The PDK used here is IHP SG13G2 with a modified .lib file: the timing, capacitance and power values were changed, while the .lef, .gds and wire RC files are unchanged. All results below are for the modified .lib, and differ from what the original PDK gives.

<file path="src/rtl/kyber_zeta_seq_pkg.sv">
// Shared definitions for the Kyber twiddle-factor sequencer.
//   state_t   : sequencer FSM states
//   ZETA_Q    : default modulus (3329)
//   ZETA      : 128-entry twiddle table, entry i = 17^(-brv7(i)) mod Q
//               anchors: [0]=0x001 [1]=0x640 [2]=0x028 [3]=0x2ED [127]=0xCF0
package kyber_zeta_seq_pkg;

  typedef enum logic [1:0] {
    IDLE  = 2'd0,
    RUN   = 2'd1,
    DRAIN = 2'd2,
    FIN   = 2'd3
  } state_t;

  localparam int unsigned ZETA_Q = 3329;
  localparam int unsigned ZETA_W = 12;

  typedef logic [127:0][ZETA_W-1:0] zeta_tab_t;

  // Builds the table at elaboration time. 17 is a primitive 256th root of
  // unity mod Q, so 17^(-e) == 17^(256-e); the 8-bit wrap of (256 - br)
  // maps br=0 to exponent 0.
  function automatic zeta_tab_t zeta_gen();
    zeta_tab_t            tab;
    logic [255:0][ZETA_W-1:0] pw;
    int unsigned          br;
    tab   = '0;
    pw    = '0;
    pw[0] = ZETA_W'(1);
    for (int unsigned k = 1; k < 256; k++)
      pw[8'(k)] = ZETA_W'((32'(pw[8'(k - 1)]) * 32'd17) % ZETA_Q);
    for (int unsigned i = 0; i < 128; i++) begin
      br = 0;
      for (int unsigned b = 0; b < 7; b++)
        br = br | (((i >> b) & 32'd1) << (6 - b));
      tab[7'(i)] = pw[8'(256 - br)];
    end
    return tab;
  endfunction

  localparam zeta_tab_t ZETA = zeta_gen();

endpackage

</file>
<file path="src/rtl/kyber_zeta_seq_rom.sv">
// Synchronous twiddle ROM with clock enable, one cycle read latency.
// No reset on the output register so it maps onto block ROM.
//   clk  : clock
//   ce   : read enable; data holds when low
//   addr : table index
//   data : table entry, valid the cycle after a read with ce=1
module kyber_zeta_rom
  import kyber_zeta_seq_pkg::*;
#(
  parameter int unsigned DATA_W = 12,
  parameter int unsigned ADDR_W = 7
) (
  input  logic              clk,
  input  logic              ce,
  input  logic [ADDR_W-1:0] addr,
  output logic [DATA_W-1:0] data
);

  always_ff @(posedge clk) begin
    if (ce) data <= DATA_W'(ZETA[addr]);
  end

endmodule

</file>
<file path="src/rtl/kyber_zeta_seq.sv">
// Streams a burst of twiddle factors from the zeta ROM, ascending (forward)
// or descending (inverse, optionally negated mod Q), with valid/ready output.
//   clk, reset          : clock, asynchronous active-high reset
//   start, mode         : burst request (accepted when busy=0), 0=fwd 1=inv
//   start_addr, length  : first index, number of beats (0..2^ADDR_W)
//   busy, done          : burst in progress, one-cycle completion pulse
//   out_valid/out_ready : output handshake
//   out_data, out_index : twiddle value and its raw table index
module kyber_zeta_seq
  import kyber_zeta_seq_pkg::*;
#(
  parameter int unsigned DATA_W  = 12,
  parameter int unsigned ADDR_W  = 7,
  parameter int unsigned Q       = ZETA_Q,
  parameter bit          NEG_INV = 1'b1
) (
  input  logic              clk,
  input  logic              reset,
  input  logic              start,
  input  logic              mode,
  input  logic [ADDR_W-1:0] start_addr,
  input  logic [ADDR_W:0]   length,
  output logic              busy,
  output logic              done,
  output logic              out_valid,
  input  logic              out_ready,
  output logic [DATA_W-1:0] out_data,
  output logic [ADDR_W-1:0] out_index
);

  state_t              state;
  logic                mode_r;
  logic [ADDR_W-1:0]   addr_cnt;
  logic [ADDR_W:0]     issue_left;
  logic [ADDR_W:0]     beats_left;
  logic                v1;
  logic [ADDR_W-1:0]   idx1;
  logic [DATA_W-1:0]   rom_data;

  logic                advance;
  logic                accept;
  logic                issue;
  logic                fire;
  logic                step_mode;
  logic [ADDR_W-1:0]   rd_addr;
  logic [ADDR_W-1:0]   next_addr;
  logic [DATA_W-1:0]   beat_data;

  // The first read is issued from IDLE in the accept cycle itself so the
  // first beat reaches the output two cycles after start.
  always_comb begin
    advance   = out_ready | ~out_valid;
    accept    = (state == IDLE) & start;
    issue     = (accept & (length != '0)) |
                ((state == RUN) & advance & (issue_left != '0));
    rd_addr   = (state == IDLE) ? start_addr : addr_cnt;
    step_mode = (state == IDLE) ? mode : mode_r;
    next_addr = step_mode ? rd_addr - ADDR_W'(1) : rd_addr + ADDR_W'(1);
    fire      = out_valid & out_ready;
    beat_data = (NEG_INV && mode_r && (rom_data != '0)) ? DATA_W'(Q) - rom_data
                                                        : rom_data;
  end

  kyber_zeta_rom #(
    .DATA_W(DATA_W),
    .ADDR_W(ADDR_W)
  ) u_rom (
    .clk (clk),
    .ce  (advance),
    .addr(rd_addr),
    .data(rom_data)
  );

  always_ff @(posedge clk or posedge reset) begin
    if (reset) begin
      state      <= IDLE;
      busy       <= 1'b0;
      done       <= 1'b0;
      mode_r     <= 1'b0;
      addr_cnt   <= '0;
      issue_left <= '0;
      beats_left <= '0;
    end else begin
      done <= 1'b0;
      if (issue) addr_cnt <= next_addr;
      if (fire) beats_left <= beats_left - (ADDR_W+1)'(1);
      case (state)
        IDLE: begin
          if (accept) begin
            mode_r     <= mode;
            beats_left <= length;
            busy       <= 1'b1;
            if (length == '0) begin
              state <= FIN;
              done  <= 1'b1;
            end else begin
              state      <= RUN;
              issue_left <= length - (ADDR_W+1)'(1);
            end
          end
        end
        RUN: begin
          if (issue_left == '0) begin
            state <= DRAIN;
          end else if (advance) begin
            issue_left <= issue_left - (ADDR_W+1)'(1);
            if (issue_left == (ADDR_W+1)'(1)) state <= DRAIN;
          end
        end
        DRAIN: begin
          if (fire && (beats_left == (ADDR_W+1)'(1))) begin
            state <= FIN;
            done  <= 1'b1;
          end
        end
        FIN: begin
          state <= IDLE;
          busy  <= 1'b0;
        end
        default: state <= IDLE;
      endcase
    end
  end

  // Two-stage pipeline (ROM register, output register) under one global
  // stall: nothing moves while a valid beat waits for out_ready.
  always_ff @(posedge clk or posedge reset) begin
    if (reset) begin
      v1        <= 1'b0;
      idx1      <= '0;
      out_valid <= 1'b0;
      out_data  <= '0;
      out_index <= '0;
    end else if (advance) begin
      v1        <= issue;
      idx1      <= rd_addr;
      out_valid <= v1;
      if (v1) begin
        out_index <= idx1;
        out_data  <= beat_data;
      end
    end
  end

endmodule

</file>
<file path="config.mk">
export PLATFORM = ihp-sg13g2
export DESIGN_NAME = kyber_zeta_seq
export DESIGN_NICKNAME = d
export VERILOG_FILES = /design/src/rtl/kyber_zeta_seq_pkg.sv /design/src/rtl/kyber_zeta_seq_rom.sv /design/src/rtl/kyber_zeta_seq.sv
export SDC_FILE = /design/constraint.sdc
export NUM_CORES = 1
export LEC_CHECK = 0
export ABC_CLOCK_PERIOD_IN_PS = 3700
export BUFFER_PORTS_ARGS = -buffer_cell sg13g2_buf_4
export CAP_MARGIN = 30
export CORE_AREA = 18 18 205 152
export CTS_CLUSTER_DIAMETER = 100
export DETAILED_ROUTE_END_ITERATION = 10
export DIE_AREA = 0 0 223 170
export HOLD_SLACK_MARGIN = 0.02
export LIB_FILES = /design/modified/sg13g2_stdcell_typ_1p20V_25C.lib
export PLACE_DENSITY = 0.74
export SYNTH_ARGS = -nofsm -noshare
export SYNTH_HDL_FRONTEND = slang
export SYNTH_SLANG_ARGS = --single-unit
</file>
<file path="constraint.sdc">
create_clock -name clk -period 3.7 [get_ports clk]
set_input_delay 0.74 -clock clk [delete_from_list [all_inputs] [get_ports clk]]
set_output_delay 0.74 -clock clk [all_outputs]
set_load 0.01 [all_outputs]
</file>
<file path="ihp-sg13g2_excerpts/config.mk">
# Excerpt of ihp-sg13g2/config.mk
# A value set with ?= is a default, which the design's own settings replace.
export DONT_USE_CELLS += \
sg13g2_lgcp_1 \
sg13g2_sighold \
sg13g2_slgcp_1 \
sg13g2_dfrbp_2
export MIN_ROUTING_LAYER    ?= Metal2
export MAX_ROUTING_LAYER    ?= Metal5
</file>
<file path="ihp-sg13g2_excerpts/tech.lef">
# Excerpt of ihp-sg13g2/lef/sg13g2_tech.lef
LAYER Metal1
  TYPE ROUTING ;
  DIRECTION HORIZONTAL ;
  PITCH 0.42 ;
  WIDTH 0.16 ;
END Metal1
LAYER Metal2
  TYPE ROUTING ;
  DIRECTION VERTICAL ;
  PITCH 0.48 ;
  WIDTH 0.20 ;
END Metal2
LAYER Metal3
  TYPE ROUTING ;
  DIRECTION HORIZONTAL ;
  PITCH 0.42 ;
  WIDTH 0.20 ;
END Metal3
LAYER Metal4
  TYPE ROUTING ;
  DIRECTION VERTICAL ;
  PITCH 0.48 ;
  WIDTH 0.20 ;
END Metal4
LAYER Metal5
  TYPE ROUTING ;
  DIRECTION HORIZONTAL ;
  PITCH 0.42 ;
  WIDTH 0.20 ;
END Metal5
# Excerpt of ihp-sg13g2/lef/sg13g2_stdcell.lef
SITE CoreSite
  CLASS CORE ;
  SIZE 0.48 BY 3.78 ;
END CoreSite
</file>
<file path="ihp-sg13g2_excerpts/setRC.tcl">
# Excerpt of ihp-sg13g2/setRC.tcl
# kohm/um and pF/um, for estimates until the routed wires are extracted.
set_layer_rc -layer Metal2 -resistance 2.53519E-03 -capacitance 1.69121E-04
set_layer_rc -layer Metal3 -resistance 1.54329E-03 -capacitance 1.82832E-04
set_layer_rc -layer Metal4 -resistance 6.31424E-04 -capacitance 1.66454E-04
set_layer_rc -layer Metal5 -resistance 6.84051E-04 -capacitance 8.57431E-05
set_wire_rc -signal -resistance 2.07259E-03 -capacitance 1.73072E-04
set_wire_rc -clock -resistance 2.48603E-03 -capacitance 1.44812E-04
</file>
<file path="ihp-sg13g2_excerpts/modified/cells.lib">
/* modified .lib (not the original values) */
/* An excerpt, not the whole library; the values are the modified ones that the flow read. It holds,
   for a selection of cell families, the type with the most total area after synthesis of run 1. It
   also covers part of the worst setup path after synthesis of run 1. Some of that path's arcs have
   their delay table, with only the index points near the path's slews and loads. Of an arc's
   conditions, only those that set its delay on the path are kept. The other tables are samples, cut
   to their first index points. Other cells, attributes and tables are omitted. */
/* /design/modified/sg13g2_stdcell_typ_1p20V_25C.lib (modified) */
library (sg13g2_stdcell_typ_1p20V_25C) {
  delay_model : table_lookup;
  capacitive_load_unit (1,pf);
  leakage_power_unit : "1pW";
  time_unit : "1ns";
  voltage_unit : "1V";
  input_threshold_pct_fall : 50;
  input_threshold_pct_rise : 50;
  nom_voltage : 1.2;
  output_threshold_pct_fall : 50;
  output_threshold_pct_rise : 50;
  slew_lower_threshold_pct_fall : 20;
  slew_lower_threshold_pct_rise : 20;
  slew_upper_threshold_pct_fall : 80;
  slew_upper_threshold_pct_rise : 80;
  power_lut_template (POWER_7x7ds1) {
    variable_1 : input_transition_time;
    variable_2 : total_output_net_capacitance;
  }
  lu_table_template (TIMING_DELAY_7x7ds1) {
    variable_1 : input_net_transition;
    variable_2 : total_output_net_capacitance;
  }
  power_lut_template (passive_POWER_7x1ds1) {
    variable_1 : input_transition_time;
  }
  cell (sg13g2_a21o_1) {
    area : 12.7008;
    pin (X) {
      direction : "output";
      function : "((A1*A2)+B1)";
      timing () {
        related_pin : "B1";
        timing_sense : positive_unate;
        timing_type : combinational;
        when : "(A1 * !A2)";
        cell_rise (TIMING_DELAY_7x7ds1) {
          index_1 ("0.0966, 0.174, 0.3294");
          index_2 ("0.001, 0.0234, 0.039");
          values ( \
            "0.146943, 0.261607, 0.334965", \
            "0.182858, 0.301466, 0.374854", \
            "0.232972, 0.359615, 0.4329" \
          );
        }
      }
    }
    pin (A1) {
      direction : "input";
      capacitance : 0.00285346;
      rise_capacitance : 0.00284548;
      fall_capacitance : 0.00286145;
    }
    pin (A2) {
      direction : "input";
      capacitance : 0.00294771;
      rise_capacitance : 0.00299396;
      fall_capacitance : 0.00290144;
    }
    pin (B1) {
      direction : "input";
      capacitance : 0.00276321;
      rise_capacitance : 0.00283076;
      fall_capacitance : 0.00269568;
    }
  }
  cell (sg13g2_a21oi_1) {
    area : 9.072;
    cell_leakage_power : 182.018;
    pin (Y) {
      direction : "output";
      function : "!((A1*A2)+B1)";
    }
    pin (A1) {
      direction : "input";
      capacitance : 0.00316462;
      rise_capacitance : 0.00313522;
      fall_capacitance : 0.00319402;
    }
    pin (A2) {
      direction : "input";
      capacitance : 0.00320196;
      rise_capacitance : 0.00325061;
      fall_capacitance : 0.00315332;
    }
    pin (B1) {
      direction : "input";
      capacitance : 0.0030222;
      rise_capacitance : 0.00309624;
      fall_capacitance : 0.00294818;
    }
  }
  cell (sg13g2_a221oi_1) {
    area : 14.5152;
    pin (Y) {
      direction : "output";
      function : "!((A1*A2)+(B1*B2)+C1)";
      timing () {
        related_pin : "A2";
        timing_sense : negative_unate;
        timing_type : combinational;
        when : "(A1 * B1 * !B2 * !C1)";
        cell_rise (TIMING_DELAY_7x7ds1) {
          index_1 ("0.0186, 0.0966");
          index_2 ("0.001, 0.0234, 0.039");
          values ( \
            "0.200469, 0.537892, 0.76981", \
            "0.251621, 0.591167, 0.823436" \
          );
        }
      }
    }
    pin (A1) {
      direction : "input";
      capacitance : 0.00311488;
      rise_capacitance : 0.00308831;
      fall_capacitance : 0.00314144;
    }
    pin (A2) {
      direction : "input";
      capacitance : 0.00315259;
      rise_capacitance : 0.0032033;
      fall_capacitance : 0.0031019;
    }
    pin (B1) {
      direction : "input";
      capacitance : 0.00307076;
      rise_capacitance : 0.00306202;
      fall_capacitance : 0.00307949;
    }
    pin (B2) {
      direction : "input";
      capacitance : 0.00317162;
      rise_capacitance : 0.00323951;
      fall_capacitance : 0.00310374;
    }
    pin (C1) {
      direction : "input";
      capacitance : 0.0029987;
      rise_capacitance : 0.00308004;
      fall_capacitance : 0.00291735;
    }
  }
  cell (sg13g2_and2_1) {
    area : 9.072;
    cell_leakage_power : 214.672;
    pin (X) {
      direction : "output";
      function : "(A*B)";
      timing () {
        related_pin : "B";
        timing_sense : positive_unate;
        timing_type : combinational;
        cell_fall (TIMING_DELAY_7x7ds1) {
          index_1 ("0.0186, 0.0966");
          index_2 ("0.001, 0.0234");
          values ( \
            "0.0958539, 0.184025", \
            "0.151891, 0.241827" \
          );
        }
      }
    }
    pin (A) {
      direction : "input";
      capacitance : 0.00236458;
      rise_capacitance : 0.00236626;
      fall_capacitance : 0.00236289;
    }
    pin (B) {
      direction : "input";
      capacitance : 0.00235859;
      rise_capacitance : 0.00240823;
      fall_capacitance : 0.00230895;
    }
  }
  cell (sg13g2_buf_1) {
    area : 7.2576;
    pin (X) {
      direction : "output";
      function : "A";
      timing () {
        related_pin : "A";
        timing_sense : positive_unate;
        timing_type : combinational;
        cell_rise (TIMING_DELAY_7x7ds1) {
          index_1 ("0.0186, 0.0966");
          index_2 ("0.001, 0.0234, 0.039");
          values ( \
            "0.0725633, 0.16836, 0.231981", \
            "0.121142, 0.217873, 0.281598" \
          );
        }
      }
    }
    pin (A) {
      direction : "input";
      capacitance : 0.00325928;
      rise_capacitance : 0.00330153;
      fall_capacitance : 0.00321703;
    }
  }
  cell (sg13g2_buf_2) {
    area : 9.072;
    cell_leakage_power : 237.824;
    pin (X) {
      direction : "output";
      function : "A";
    }
    pin (A) {
      direction : "input";
      capacitance : 0.00377173;
      rise_capacitance : 0.00383472;
      fall_capacitance : 0.00370875;
    }
  }
  cell (sg13g2_dfrbpq_1) {
    area : 48.9888;
    cell_leakage_power : 541.147;
    pin (Q) {
      direction : "output";
      function : "IQ";
      timing () {
        related_pin : "CLK";
        timing_sense : non_unate;
        timing_type : rising_edge;
        cell_rise (TIMING_DELAY_7x7ds1) {
          index_1 ("0.0186, 0.0966, 0.174");
          index_2 ("0.001, 0.0234, 0.039");
          values ( \
            "0.164128, 0.232634, 0.278116", \
            "0.203577, 0.272687, 0.318291", \
            "0.23053, 0.299513, 0.345105" \
          );
        }
      }
    }
    pin (CLK) {
      direction : "input";
      capacitance : 0.00310204;
      rise_capacitance : 0.00332567;
      fall_capacitance : 0.00284114;
      internal_power () {
        rise_power (passive_POWER_7x1ds1) {
          index_1 ("0.0186, 0.0966, 0.174");
          values ( \
            "0.00629668, 0.00607648, 0.00609153" \
          );
        }
      }
    }
    pin (D) {
      direction : "input";
      capacitance : 0.00158997;
      rise_capacitance : 0.00157867;
      fall_capacitance : 0.00160129;
    }
    pin (RESET_B) {
      direction : "input";
      capacitance : 0.00569706;
      rise_capacitance : 0.00570818;
      fall_capacitance : 0.00568779;
    }
    ff (IQ,IQN) {
      clear : "RESET_B'";
      clocked_on : "CLK";
      next_state : "D";
    }
  }
  cell (sg13g2_inv_1) {
    area : 5.4432;
    cell_leakage_power : 98.915;
    pin (Y) {
      direction : "output";
      function : "!(A)";
      timing () {
        related_pin : "A";
        timing_sense : negative_unate;
        timing_type : combinational;
        cell_rise (TIMING_DELAY_7x7ds1) {
          index_1 ("0.0186, 0.0966");
          index_2 ("0.001, 0.0234, 0.039");
          values ( \
            "0.0376334, 0.155361, 0.234491", \
            "0.0728951, 0.233104, 0.315386" \
          );
        }
      }
    }
    pin (A) {
      direction : "input";
      capacitance : 0.00349829;
      rise_capacitance : 0.00356142;
      fall_capacitance : 0.00343517;
    }
  }
  cell (sg13g2_mux2_1) {
    area : 18.144;
    cell_leakage_power : 401.533;
    pin (X) {
      direction : "output";
      function : "(!S*A0)+(S*A1)";
      timing () {
        related_pin : "A0";
        timing_sense : positive_unate;
        timing_type : combinational;
        cell_rise (TIMING_DELAY_7x7ds1) {
          index_1 ("0.0186, 0.0966, 0.174");
          index_2 ("0.001, 0.0234");
          values ( \
            "0.0847611, 0.160528", \
            "0.122863, 0.198986", \
            "0.14879, 0.225872" \
          );
        }
      }
      internal_power () {
        related_pin : "S";
        rise_power (POWER_7x7ds1) {
          index_1 ("0.0186, 0.0966");
          index_2 ("0.001, 0.0234");
          values ( \
            "0.00517376, 0.0053907", \
            "0.0051217, 0.00532764" \
          );
        }
      }
    }
    pin (A0) {
      direction : "input";
      capacitance : 0.00322544;
      rise_capacitance : 0.00327469;
      fall_capacitance : 0.00317617;
    }
    pin (A1) {
      direction : "input";
      capacitance : 0.00334615;
      rise_capacitance : 0.0033952;
      fall_capacitance : 0.00329709;
    }
    pin (S) {
      direction : "input";
      capacitance : 0.00585836;
      rise_capacitance : 0.00591204;
      fall_capacitance : 0.00580467;
    }
  }
  cell (sg13g2_nand2_1) {
    area : 7.2576;
    cell_leakage_power : 146.242;
    pin (Y) {
      direction : "output";
      function : "!(A*B)";
      timing () {
        related_pin : "A";
        timing_sense : negative_unate;
        timing_type : combinational;
        cell_rise (TIMING_DELAY_7x7ds1) {
          index_1 ("0.0186, 0.0966");
          index_2 ("0.001, 0.0234");
          values ( \
            "0.045436, 0.173721", \
            "0.0874112, 0.259026" \
          );
        }
      }
    }
    pin (A) {
      direction : "input";
      capacitance : 0.0034054;
      rise_capacitance : 0.00345462;
      fall_capacitance : 0.00335618;
    }
    pin (B) {
      direction : "input";
      capacitance : 0.00351418;
      rise_capacitance : 0.00365332;
      fall_capacitance : 0.00337504;
    }
  }
  cell (sg13g2_nor2_1) {
    area : 7.2576;
    cell_leakage_power : 128.531;
    pin (Y) {
      direction : "output";
      function : "!(A+B)";
    }
    pin (A) {
      direction : "input";
      capacitance : 0.00334475;
      rise_capacitance : 0.0033134;
      fall_capacitance : 0.0033761;
    }
    pin (B) {
      direction : "input";
      capacitance : 0.00321097;
      rise_capacitance : 0.00329205;
      fall_capacitance : 0.00312987;
    }
  }
  cell (sg13g2_nor4_1) {
    area : 10.8864;
    pin (Y) {
      direction : "output";
      function : "!(A+B+C+D)";
      timing () {
        related_pin : "B";
        timing_sense : negative_unate;
        timing_type : combinational;
        cell_rise (TIMING_DELAY_7x7ds1) {
          index_1 ("0.0186, 0.0966");
          index_2 ("0.001, 0.0234");
          values ( \
            "0.158691, 0.540277", \
            "0.19453, 0.577873" \
          );
        }
      }
    }
    pin (A) {
      direction : "input";
      capacitance : 0.00328543;
      rise_capacitance : 0.00324764;
      fall_capacitance : 0.0033232;
    }
    pin (B) {
      direction : "input";
      capacitance : 0.0033033;
      rise_capacitance : 0.00329326;
      fall_capacitance : 0.00331333;
    }
    pin (C) {
      direction : "input";
      capacitance : 0.00326956;
      rise_capacitance : 0.00328479;
      fall_capacitance : 0.00325433;
    }
    pin (D) {
      direction : "input";
      capacitance : 0.00311585;
      rise_capacitance : 0.00321691;
      fall_capacitance : 0.0030148;
    }
  }
  cell (sg13g2_o21ai_1) {
    area : 9.072;
    cell_leakage_power : 178.562;
    pin (Y) {
      direction : "output";
      function : "!((A1+A2)*B1)";
      timing () {
        related_pin : "A2";
        timing_sense : negative_unate;
        timing_type : combinational;
        cell_fall (TIMING_DELAY_7x7ds1) {
          index_1 ("0.0966, 0.174, 0.3294");
          index_2 ("0.001, 0.0234, 0.039");
          values ( \
            "0.0700735, 0.18899, 0.261808", \
            "0.0843039, 0.22137, 0.29764", \
            "0.101138, 0.273514, 0.358967" \
          );
        }
      }
      internal_power () {
        related_pin : "B1";
        rise_power (POWER_7x7ds1) {
          index_1 ("0.0186, 0.0966");
          index_2 ("0.001, 0.0234");
          values ( \
            "0.001519, 0.00197964", \
            "0.00138144, 0.00176794" \
          );
        }
      }
    }
    pin (A1) {
      direction : "input";
      capacitance : 0.00458531;
      rise_capacitance : 0.00471128;
      fall_capacitance : 0.00445933;
    }
    pin (A2) {
      direction : "input";
      capacitance : 0.00454322;
      rise_capacitance : 0.00479745;
      fall_capacitance : 0.00428898;
    }
    pin (B1) {
      direction : "input";
      capacitance : 0.0043651;
      rise_capacitance : 0.00448748;
      fall_capacitance : 0.00424271;
    }
  }
  cell (sg13g2_or2_1) {
    area : 9.072;
    cell_leakage_power : 228.641;
    pin (X) {
      direction : "output";
      function : "(A+B)";
      timing () {
        related_pin : "A";
        timing_sense : positive_unate;
        timing_type : combinational;
        cell_rise (TIMING_DELAY_7x7ds1) {
          index_1 ("0.0186, 0.0966, 0.174");
          index_2 ("0.001, 0.0234");
          values ( \
            "0.069331, 0.150479", \
            "0.115042, 0.196834", \
            "0.144521, 0.227383" \
          );
        }
      }
    }
    pin (A) {
      direction : "input";
      capacitance : 0.00286375;
      rise_capacitance : 0.00285279;
      fall_capacitance : 0.0028747;
    }
    pin (B) {
      direction : "input";
      capacitance : 0.00266466;
      rise_capacitance : 0.00272479;
      fall_capacitance : 0.00260451;
    }
  }
  cell (sg13g2_tiehi) {
    area : 7.2576;
    cell_leakage_power : 57.4854;
    pin (L_HI) {
      direction : "output";
      function : "1";
    }
  }
  cell (sg13g2_xnor2_1) {
    area : 14.5152;
    cell_leakage_power : 303.837;
    pin (Y) {
      direction : "output";
      function : "!(A^B)";
      timing () {
        related_pin : "A";
        timing_sense : non_unate;
        timing_type : combinational;
        cell_rise (TIMING_DELAY_7x7ds1) {
          index_1 ("0.0186, 0.0966");
          index_2 ("0.001, 0.0234");
          values ( \
            "0.0603797, 0.206921", \
            "0.090951, 0.242627" \
          );
        }
      }
    }
    pin (A) {
      direction : "input";
      capacitance : 0.0062964;
      rise_capacitance : 0.00633358;
      fall_capacitance : 0.00625923;
    }
    pin (B) {
      direction : "input";
      capacitance : 0.00569891;
      rise_capacitance : 0.00572276;
      fall_capacitance : 0.00567505;
    }
  }
}
</file>
# results with the modified .lib
# Use of the excerpt's cells after synthesis of run 1
[synth_cells_by_type]
columns = ["cell_type", "n", "area_um2"]
rows = [
  ["dfrbpq_1", 68, 3331.2],
  ["o21ai_1", 132, 1197.5],
  ["mux2_1", 52, 943.5],
  ["nand2_1", 108, 783.8],
  ["a21oi_1", 74, 671.3],
  ["a221oi_1", 33, 479.0],
  ["nor2_1", 64, 464.5],
  ["xnor2_1", 23, 333.8],
  ["buf_2", 36, 326.6],
  ["buf_1", 39, 283.0],
  ["nor4_1", 22, 239.5],
  ["a21o_1", 16, 203.2],
  ["inv_1", 34, 185.1],
  ["and2_1", 18, 163.3],
  ["or2_1", 11, 99.8],
  ["tiehi", 1, 7.3],
  ["other types (21)", 221, 2541.6],
  ["all cells", 952, 12254.0],
]

# Slew, load and delay along the worst setup path after synthesis of run 1
# OpenSTA, ideal clock, no wires.
[synth_path_start]
kind = "input -> register"
port_arrival_ns = 0.7400
[synth_arcs]
columns = ["cell_type", "arc", "edges", "in_slew_ns", "load_cap_pF", "arc_delay_ns"]
rows = [
  ["buf_2", "A -> X", "fall -> fall", 0.0000, 0.0272, 0.1276],
  ["nor4_1", "B -> Y", "fall -> rise", 0.0778, 0.0089, 0.3209],
  ["a21o_1", "B1 -> X", "rise -> rise", 0.3004, 0.0033, 0.2365],
  ["buf_1", "A -> X", "rise -> rise", 0.0665, 0.0224, 0.1944],
  ["o21ai_1", "A2 -> Y", "rise -> fall", 0.1460, 0.0055, 0.1051],
  ["and2_1", "B -> X", "fall -> fall", 0.0687, 0.0031, 0.1403],
  ["a221oi_1", "A2 -> Y", "fall -> rise", 0.0360, 0.0030, 0.2419],
  ["a21o_1", "A2 -> X", "rise -> rise", 0.1840, 0.0032, 0.2563],
  ["a221oi_1", "A2 -> Y", "rise -> fall", 0.0579, 0.0016, 0.1262],
]
[synth_path_end]
arrival_time_ns = 2.4892
required_ns = 3.5140
setup_slack_ns = 1.0248

# results with the modified .lib
==> results of run 1 <==
-- through the flow --
stage / cell area, um^2 / cells / setup slack [ns] / hold WS (ns) / total power, mW
after global placement: 12830 / 1041 / 0.4144 / 0.3296 / 4.517
final: 13670 / 1070 / 0.6361 / 0.3452 / 5.448
after global routing: 13670 / 1070 / 0.3995 / 0.3642 / 5.841
after CTS: 13670 / 1070 / 0.6944 / 0.3502 / 5.349
after floorplan: 12330 / 963 / 0.7472 / 0.3043 / 3.681
after detailed placement: 12830 / 1041 / 0.3382 / 0.3337 / 4.558
-- power breakdown --
| part | total [mW] | switching (mW) | internal, mW |
|---|---|---|---|
| Clock | 0.758 | 0.332 | 0.426 |
| Combinational | 3.60 | 2.49 | 1.10 |
| Sequential | 1.09 | 0.229 | 0.864 |
| Total | 5.45 | 3.05 | 2.39 |
-- Yosys cell counts, drive strengths merged (3+ instances only) --
cell type and n:
a21oi 80, nand3 30, or3 3, nor3 45
o21ai 132, buf 103, xnor2 23, nand4 8
a221oi 33, a22oi 11, nor2b 31, and2 18
dfrbpq 68, nand3b 5, mux2 53, nor4 23
xor2 11, nor2 65, inv 34, or4 3
or2 11, a21o 16, nand2 108, nand2b 35
-- tightest hold or removal path: stages (launching register included) --
cell and delay [ns]:
dfrbpq_1 0.21, o21ai_1 0.06, o21ai_1 0.05
-- flip-flops by register name, indices dropped and copies added, names as in the netlist --
signal / count
out_data: 12
u_rom.data: 12
beats_left: 8
issue_left: 8
addr_cnt: 7
idx1: 7
out_index: 7
state: 2
busy: 1
done: 1
mode_r: 1
out_valid: 1
v1: 1
-- worst paths after layout --
check	end	slack, ns	depth (start not counted)
setup / recovery	u_rom.data[2]	0.64	11
hold / removal	issue_left[6]	0.35	2
setup reg to reg	u_rom.data[2]	0.64	11
hold reg to reg	issue_left[6]	0.35	2
max in group asynchronous	state[0]	2.07	4
min in group asynchronous	out_data[6]	0.82	2
-- kinds of logic (layout without fill, tap and decap cells) --
kind of cell	count (synthesis)	count (layout)	share of synthesized area [%]
simple gates	387	387	27.42
compound gates	272	272	22.50
buf+inv	137	244	10.94
flops	68	68	27.18
mux	53	53	7.862
xor+xnor	34	34	4.027
other cells	1	12	0.05923
-- cell type report --
class,instances,area [um^2],share of cell area [%]
Multi-Input combinational cell,746,7575,55.42
Sequential cell,68,3331,24.37
Timing Repair Buffer,181,1653,12.09
Clock buffer,29,836.4,6.120
Inverter,34,185.1,1.354
Tie cell,12,87.09,0.6372
-- per-layer routing --
| layer | track usage, % | part of all wire, % | up-vias |
|---|---|---|---|
| Metal5 | 0.02787 | 0.50 | - |
| Metal1 | - | - | 3585 |
| Metal4 | 0.3478 | 6.4 | 14 |
| Metal2 | 23.82 | 43 | 3353 |
| Metal3 | 19.46 | 50 | 386 |
==> metrics.cfg, run 1 <==
[outcome]
status=finished, violations left
violations=fanout limit

[floorplanning]
die_y_um=170
ios=42
nWellTaps=0
die_area_um2=37910
start_util_pct=49.61
die-width_um=223
rows=35
core_area_um2=24700

[critical_path]
cp_common_cell=buf_1
worstPathRequired_ns=4.09
crit_fanout=8
cp-startpoint=state[1]
crit_type=reg -> reg
path_cells=nor2_2 -> buf_1 -> buf_1 -> mux2_1 -> buf_1 -> buf_1 -> a21oi_1 -> nor2_1 -> or4_1 -> nand3_1 -> nand3_1
path_buf_inv=4
slowest_delay_ns=0.40
slowest_stage=buf_1
reg2reg_from=state[1]
critPathCaptureType=flip-flop
arrival_ns=3.45
crit_family=buffers and inverters
start_kind=flip-flop

[placed_design]
io_buffers=41
post-dp-hpwl_um=24350
gp_congestion=0.5784

[clocking]
clkTransAtPathRegs_ns=0.05
ctsHoldBuffers=0
clk_latency_ns=0.56
cts_setup_buffers=0
cts_sinks=68
cts_root_buf=buf_8
post_cts_resize_count=0
cts_buffers=17
cts_buffer_depth=2
htreeDepth=4
cts_tree=built

[sta]
drv_slew=0
worst_pin_slew_ns=0.5999
setup_viol=0
slew_headroom_pct=76.07
finalCriticalPeriod_ns=3.064
clock_skew_ns=0.02400
tns_ns=0
drv_fanout=1
period_share_pct=82.81
finalHoldViolCount=0
fmax_mhz=326.4
rsz0062_at_grt=false

[cells_and_area]
nets=1080
layout_commonest_cell=buf_1
num_antenna_cells=0
drive_above_1_share_pct=8.224
fillCellCount=1470
syn_to_final_growth_pct=11.53
final_cell_mix=137 x buf_1, 132 x o21ai_1, 108 x nand2_1, 74 x a21oi_1, 68 x dfrbpq_1
final_util_pct=55.33

[grt]
antenna_found_initial=0
grt_pass1_vias=7276
grt_use_total_pct=10.81
grt_overflow=0
grt_max_degree=17
grt_pass1_wl_um=48380

[drt]
drc=0
routed_wirelength_um=30800
wl_per_cell_um=28.79
wl_metal2_um=13170
wl_metal3_um=15510
dr_total_vias=7338
wl_metal4_um=1966
drt-initial-drc-count=673
dr.pass1.iters=5
via_per_inst=6.858
antenna_left=0

[pwr]
power_density_nw_per_um2=398.6
leakage_nw=828.5
ir_drop_mv=16.49

[synth]
synthesis.area_um2=12250
synth_top_cell_by_area=dfrbpq_1
synth_top_area_share_pct=27.18
ys_types=37
synth_area_leaders=dfrbpq_1 27%, o21ai_1 9.8%, mux2_1 7.7%
syn-mean-instance-area_um2=12.87
ys_warn_count=1
yosysSeqAreaShare_pct=27.18
postSynthCellCount=952
ys_ff_latch=68
synthFlopType=dfrbpq_1

[hold_path]
hp-class=reg -> reg
hp-start=issue_left[6]

[job]
drv_cap=0

Note: power is estimated with default switching activity, not from simulation.
==> run 2, diff against run 1 <==
--- a/config.mk
+++ b/config.mk
@@ -5,7 +5,7 @@
 export SDC_FILE = /design/constraint.sdc
 export NUM_CORES = 1
 export LEC_CHECK = 0
-export ABC_CLOCK_PERIOD_IN_PS = 3700
+export ABC_CLOCK_PERIOD_IN_PS = 2500
 export BUFFER_PORTS_ARGS = -buffer_cell sg13g2_buf_4
 export CAP_MARGIN = 30
 export CORE_AREA = 18 18 205 152
@@ -14,7 +14,7 @@
 export DIE_AREA = 0 0 223 170
 export HOLD_SLACK_MARGIN = 0.02
 export LIB_FILES = /design/modified/sg13g2_stdcell_typ_1p20V_25C.lib
-export PLACE_DENSITY = 0.74
+export PLACE_DENSITY = 0.77
 export SYNTH_ARGS = -nofsm -noshare
 export SYNTH_HDL_FRONTEND = slang
 export SYNTH_SLANG_ARGS = --single-unit
==> constraint.sdc (replaced) <==
create_clock -name clk -period 2.5 [get_ports clk]
set_input_delay 0.5 -clock clk [delete_from_list [all_inputs] [get_ports clk]]
set_output_delay 0.5 -clock clk [all_outputs]
set_load 0.01 [all_outputs]
# results with the modified .lib
==> run 2 against run 1 <==
  * Largest cell class unchanged
  * Clock power increased by 49%
  * Register-to-register slack got worse by 0.64 ns
  * Global-route usage increased by 0.99 points
  * Via count increased by 12%
  * Design area increased by 12%
  * Combinational power increased by 75%
  * The run ends with fanout limit, setup timing unresolved
  * Critical endpoint is now u_rom.data[5]
  * Sequential cell count unchanged
  * Utilization increased by 6.6 points
  * Power increased by 67%
==> metrics.cfg, run 2 (synthesis gave the netlist of run 1 again) <==
[outcome]
status=finished, violations left
violations=fanout limit, setup timing

[pwr]
power_density_nw_per_um2=593.5  ; +49%
leakage_nw=788.1  ; -4.9%
ir_drop_mv=9.185  ; -44%
finalPower_mw=9.078  ; +67%

[sta]
period_share_pct=100.3  ; +17 points
drv_fanout=1  ; unchanged
setup_slack_ns=-0.006490  ; -0.6426 ns
fmax_mhz=399.0  ; +22%
clock_skew_ns=0.01326  ; -0.01074 ns
drv_slew=0  ; unchanged
setup_viol=1  ; +1
slew_headroom_pct=80.55  ; +4.5 points
finalCriticalPeriod_ns=2.506  ; -0.5574 ns
rsz0062_at_grt=true
finalHoldViolCount=0  ; unchanged
worst_pin_slew_ns=0.4878  ; -0.1122 ns

[clocking]
cts_root_buf=buf_8
cts_buffers=17  ; unchanged
clkTransAtPathRegs_ns=0.05  ; about the same
cts_buffer_depth=2  ; unchanged
htreeDepth=4  ; unchanged
cts_sinks=68  ; unchanged
clk_latency_ns=0.56  ; about the same
cts_tree=built

[job]
drv_cap=0  ; unchanged

[placed_design]
post-dp-hpwl_um=26560  ; +9.1%
dp_cells=1138  ; +9.3%
io_buffers=41  ; unchanged
gp_congestion=0.5652  ; -2.3%

[cells_and_area]
nets=1190  ; +10%
num_antenna_cells=0  ; unchanged
instances_no_fill=1180  ; +10%
fillCellCount=1282  ; -13%
reg_top3=out_data x12, u_rom.data x12
layout_commonest_cell=buf_1
multi_input_area_um2=7751  ; +2.3%
final_cell_mix=174 x buf_1, 132 x o21ai_1, 99 x nand2_1, 67 x dfrbpq_1, 66 x a21oi_1
final_util_pct=61.92  ; +6.6 points
drive_above_1_share_pct=17.20  ; +9.0 points
seq_area_um2=3333  ; about the same
syn_to_final_growth_pct=24.81

[grt]
grt_overflow=0  ; unchanged
grt_pass1_vias=7853  ; +7.9%
antenna_found_initial=0  ; unchanged
grt_max_degree=17  ; unchanged
grt_pass1_wl_um=52410  ; +8.3%
grt_use_total_pct=11.80  ; +0.99 points

[critical_path]
reg2reg_from=state[1]
path_buf_inv=3  ; -1
cp_common_cell=buf_8
critPathCaptureType=flip-flop
arrival_ns=2.92  ; -0.53 ns
start_kind=flip-flop
path_cells=nor2_2 -> buf_8 -> mux2_2 -> buf_8 -> buf_8 -> and2_1 -> o21ai_1 -> nand4_1 -> a22oi_1 -> o21ai_1
slowest_delay_ns=0.41  ; about the same
worstPathRequired_ns=2.91  ; -1.18 ns
crit_type=reg -> reg
cp-startpoint=state[1]
slowest_stage=nand4_1
crit_family=simple AND/OR/NAND/NOR gates
crit_fanout=8  ; unchanged

[floorplanning]
nWellTaps=0  ; unchanged
rows=35  ; unchanged
die_area_um2=37910  ; unchanged
start_util_pct=49.61  ; unchanged
ios=42  ; unchanged
die_y_um=170  ; unchanged
die-width_um=223  ; unchanged
core_area_um2=24700  ; unchanged

[drt]
routed_wirelength_um=34460  ; +12%
dr_total_vias=8243  ; +12%
via_per_inst=6.986  ; +1.9%
wl_metal4_um=2970  ; +51%
wl_metal2_um=14980  ; +14%
antenna_left=0  ; unchanged
drc=0  ; unchanged
drt-initial-drc-count=902  ; +34%
wl_metal3_um=15870  ; +2.3%
dr.pass1.iters=5  ; unchanged
wl_per_cell_um=29.21  ; +1.5%

[hold_path]
hp-start=mode
hp-class=in -> reg

-- run 2: cell count changes in the layout (fill, tap and decap cells not counted), moves of 11 or more --
cell / previous run / this run
buf_4: 41 / 52
mux2_1: 52 / 40
buf_1: 137 / 174
buf_8: 2 / 31
mux2_2: 1 / 13
buf_2: 14 / 46
-- run 2: final cells by class --
class                   instances  area share (%)
clock buffers                  29           5.469
tie cells                      12          0.5694
multi-input cells             746           50.68
inverters                      34           1.222
repair buffers                291           20.27
flip-flops and latches         68           21.79
-- run 2: report_power, final --
part / internal (mW) / switching, mW
Combinational: 2.14 / 4.17
Sequential: 1.28 / 0.355
Clock: 0.631 / 0.500
Total: 4.05 / 5.02
-- run 2: worst paths after layout --
check,to,slack [ns],cells past startpoint
setup / recovery,u_rom.data[5],-0.006,10
hold / removal,mode_r,0.21,3
setup reg to reg,u_rom.data[5],-0.006,10
hold reg to reg,out_index[0],0.35,1
max in group asynchronous,idx1[4],1.27,4
min in group asynchronous,beats_left[2],0.31,2
-- run 2: through the flow --
stage               instance area, um^2  setup TNS [ns]  worst slack [ns]  hold slack [ns]
finish                            15300       -0.006490         -0.006490           0.2081
global route                      15300         -0.5870           -0.1094           0.1930
CTS                               14800        -0.03515          -0.01817           0.1822
detailed placement                13870          -1.497           -0.1881           0.3329
global placement                  13870         -0.5597           -0.1917           0.3219
floorplan                         12340               0           0.06479           0.3043
-- run 2: routing by layer --
layer | up-vias | part of all wire (%) | GRT usage [%]
Metal2 | 3762 | 43 | 26.74
Metal5 | - | 1.9 | 0.3530
Metal3 | 612 | 46 | 20.13
Metal4 | 68 | 8.6 | 0.6376
Metal1 | 3801 | - | -
-- run 2: worst reg2reg max path, delay by kind of cell, from the launching register on --
family	cells	stage delay, ns
buf+inv	3	0.54
simple gates	3	0.76
flops	1	0.22
compound gates	3	0.50
mux	1	0.32
-- run 2: repair_timing --
action,in CTS,in global routing
resized for setup,18,78
hold buffers,0,0
pin swaps,4,28
setup endpoints to repair,13,24
setup buffers,2,11
==> run 3, diff against run 2 <==
--- a/config.mk
+++ b/config.mk
@@ -8,13 +8,14 @@
 export ABC_CLOCK_PERIOD_IN_PS = 2500
 export BUFFER_PORTS_ARGS = -buffer_cell sg13g2_buf_4
 export CAP_MARGIN = 30
-export CORE_AREA = 18 18 205 152
+export CORE_AREA = 18 18 217 161
+export CTS_BUF_LIST = sg13g2_buf_16
 export CTS_CLUSTER_DIAMETER = 100
 export DETAILED_ROUTE_END_ITERATION = 10
-export DIE_AREA = 0 0 223 170
+export DIE_AREA = 0 0 235 179
 export HOLD_SLACK_MARGIN = 0.02
 export LIB_FILES = /design/modified/sg13g2_stdcell_typ_1p20V_25C.lib
-export PLACE_DENSITY = 0.77
+export PLACE_DENSITY = 0.69
 export SYNTH_ARGS = -nofsm -noshare
 export SYNTH_HDL_FRONTEND = slang
 export SYNTH_SLANG_ARGS = --single-unit
# results with the modified .lib
==> run 3 against run 2 <==
  * The flow finishes with violations (fanout limit)
  * Sequential cell count unchanged
  * Clock-buffer cell count is 12 lower
  * Die area is 11% higher
  * Combinational power is 2% lower
  * Critical path type unchanged
  * Largest power group unchanged
  * Highest routed layer unchanged
==> metrics.cfg, run 3 (synthesis gave the netlist of run 1 again) <==
[critical_path]
endpoint=u_rom.data[2]
arrival_ns=2.73  ; -0.19 ns
reg2reg_to=u_rom.data[2]
crit_type=reg -> reg
worstRegToRegCells=10  ; unchanged
crit_fanout=7  ; -1
cp-startpoint=state[1]
critPathCaptureType=flip-flop
reg2reg_from=state[1]
start_kind=flip-flop
r2r_slack_ns=0.004  ; about the same
worstPathRequired_ns=2.74  ; -0.17 ns

[floorplanning]
die_area_um2=42070  ; +11%
die-width_um=235  ; +5.4%
core_area_um2=27790  ; +13%
die_y_um=179  ; +5.3%
ios=42  ; unchanged
nWellTaps=0  ; unchanged
rows=37  ; +5.7%
start_util_pct=44.09  ; -5.5 points

[pwr]
power_density_nw_per_um2=582.8  ; -1.8%
power_frac_comb_pct=69.3  ; -0.2 points
pwr-share-clk_pct=12.3  ; -0.2 points
switching_power_mw=4.939  ; -1.7%
p_seq_share_pct=18.4  ; +0.4 points
ir_drop_mv=11.18  ; +22%
switching_share_pct=55.24  ; -0.10 points
intPower_mw=4.001  ; -1.3%
leakage_nw=959.0  ; +22%
finalPower_mw=8.940  ; -1.5%

[placed_design]
place_area_um2=14030  ; +1.2%
gp_congestion=0.5689  ; +0.65%
dp_worst_setup_slack_ns=-0.1517  ; +0.03649 ns
io_buffers=41  ; unchanged
post-dp-hpwl_um=26640  ; +0.30%

[clocking]
cts_root_buf=buf_16
cts_buffers=17  ; unchanged
cts_buffer_depth=2  ; unchanged
cts_tree=built
ctsHoldBuffers=0  ; unchanged
clk_latency_ns=0.41  ; -0.15 ns
cts_sinks=68  ; unchanged
clkTransAtPathRegs_ns=0.04  ; about the same
htreeDepth=4  ; unchanged

[cells_and_area]
final_util_pct=55.20  ; -6.7 points
fin_area_um2=15340  ; +0.30%
nets=1208  ; +1.5%
num_antenna_cells=0  ; unchanged
final_cell_mix=186 x buf_1, 132 x o21ai_1, 102 x nand2_1, 70 x a21oi_1, 66 x dfrbpq_1
reg_top3=out_data x12, u_rom.data x12
layout_commonest_cell=buf_1
fillCellCount=1617  ; +26%
drive_above_1_share_pct=15.86  ; -1.3 points
syn_to_final_growth_pct=25.19

[drt]
wl_per_cell_um=28.26  ; -3.2%
dr.pass1.iters=5  ; unchanged
drc=0  ; unchanged
routed_wirelength_um=33860  ; -1.8%
antenna_left=0  ; unchanged
via_per_inst=6.618  ; -5.3%
dr_total_vias=7928  ; -3.8%
drt-initial-drc-count=664  ; -26%

[sta]
whs_ns=0.3408  ; +0.1328 ns
period_share_pct=99.84  ; -0.42 points
slew_headroom_pct=83.53  ; +3.0 points
drv_slew=0  ; unchanged
finalCriticalPeriod_ns=2.496  ; -0.01046 ns
fmax_mhz=400.6  ; +0.42%
clock_skew_ns=0.03669  ; +0.02343 ns
setup_viol=0  ; -1
drv_fanout=1  ; unchanged
setup_slack_ns=0.003970  ; +0.01046 ns
finalHoldViolCount=0  ; unchanged
rsz0062_at_grt=true
worst_pin_slew_ns=0.4131  ; -0.07469 ns

[hold_path]
hp-class=reg -> reg

[grt]
grt_overflow=0  ; unchanged
grt_pass1_vias=7806  ; -0.60%
antenna_found_initial=0  ; unchanged
grt_max_degree=17  ; unchanged
grt_pass1_wl_um=51620  ; -1.5%
grt_use_total_pct=10.57  ; -1.2 points

[job]
drv_cap=0  ; unchanged

[outcome]
status=finished, violations left
violations=fanout limit

run 3: cell count changes in the layout (fill, tap and decap cells not counted), sizes merged:
cell and change:
inv +12, buf +6
run 3: repair_timing:
action | 4_1_cts | 5_1_grt
resized for setup | 13 | 53
setup buffers | 3 | 12
hold endpoints to repair | 0 | 0
setup endpoints to repair | 12 | 22
pin swaps | 3 | 23
run 3: power groups by stage:
stage	Sequential (mW)	Combinational [mW]	Clock [mW]
floorplan	1.53	3.92	0
global placement	1.64	5.61	0
detailed placement	1.65	5.65	0
CTS	1.65	5.75	1.12
global route	1.70	6.69	1.18
finish	1.65	6.19	1.10
run 3: worst min-delay path by stage:
stage                   from             to  slack, ns  cells after the start
4_1_cts        issue_left[6]  issue_left[6]       0.34                      2
3_3_place_gp   issue_left[6]  issue_left[6]       0.33                      2
6_report             idx1[1]   out_index[1]       0.34                      1
5_1_grt                 mode         mode_r       0.36                      3
2_1_floorplan  issue_left[6]  issue_left[6]       0.30                      2
3_5_place_dp   issue_left[6]  issue_left[6]       0.33                      2
run 3: metrics by stage:
step	TNS, ns	cells
global placement	-0.5512	1154
CTS	-0.009039	1186
global route	-0.2202	1198
detailed placement	-0.8616	1154
floorplan	0	963
finish	0	1198
run 3: final cells by class:
cell class / count / area, um^2 / share of cell area (%)
clock buffer: 17 / 771.1 / 5.027
clock inverter: 12 / 65.32 / 0.4258
inverter: 34 / 186.9 / 1.218
multi-input combinational: 746 / 7738 / 50.44
sequential: 68 / 3335 / 21.74
tie: 12 / 87.09 / 0.5677
timing repair buffer: 309 / 3157 / 20.58
run 3: layer usage:
layer | routed length (um) | up-vias | GRT usage [%]
Metal1 | - | 3846 | -
Metal2 | 14560 | 3672 | 22.66
Metal3 | 17000 | 374 | 19.43
Metal4 | 1863 | 36 | 0.1906
Metal5 | 434 | - | 0.2729
run 3: worst max-delay path: stages, from the launching register on:
cell      delay [ns]
dfrbpq_2        0.22
nor2_2          0.29
buf_8           0.25
mux2_2          0.24
buf_1           0.18
buf_1           0.22
nand3_1         0.22
a21oi_1         0.20
or4_1           0.16
nand3_1         0.21
nand3_1         0.18
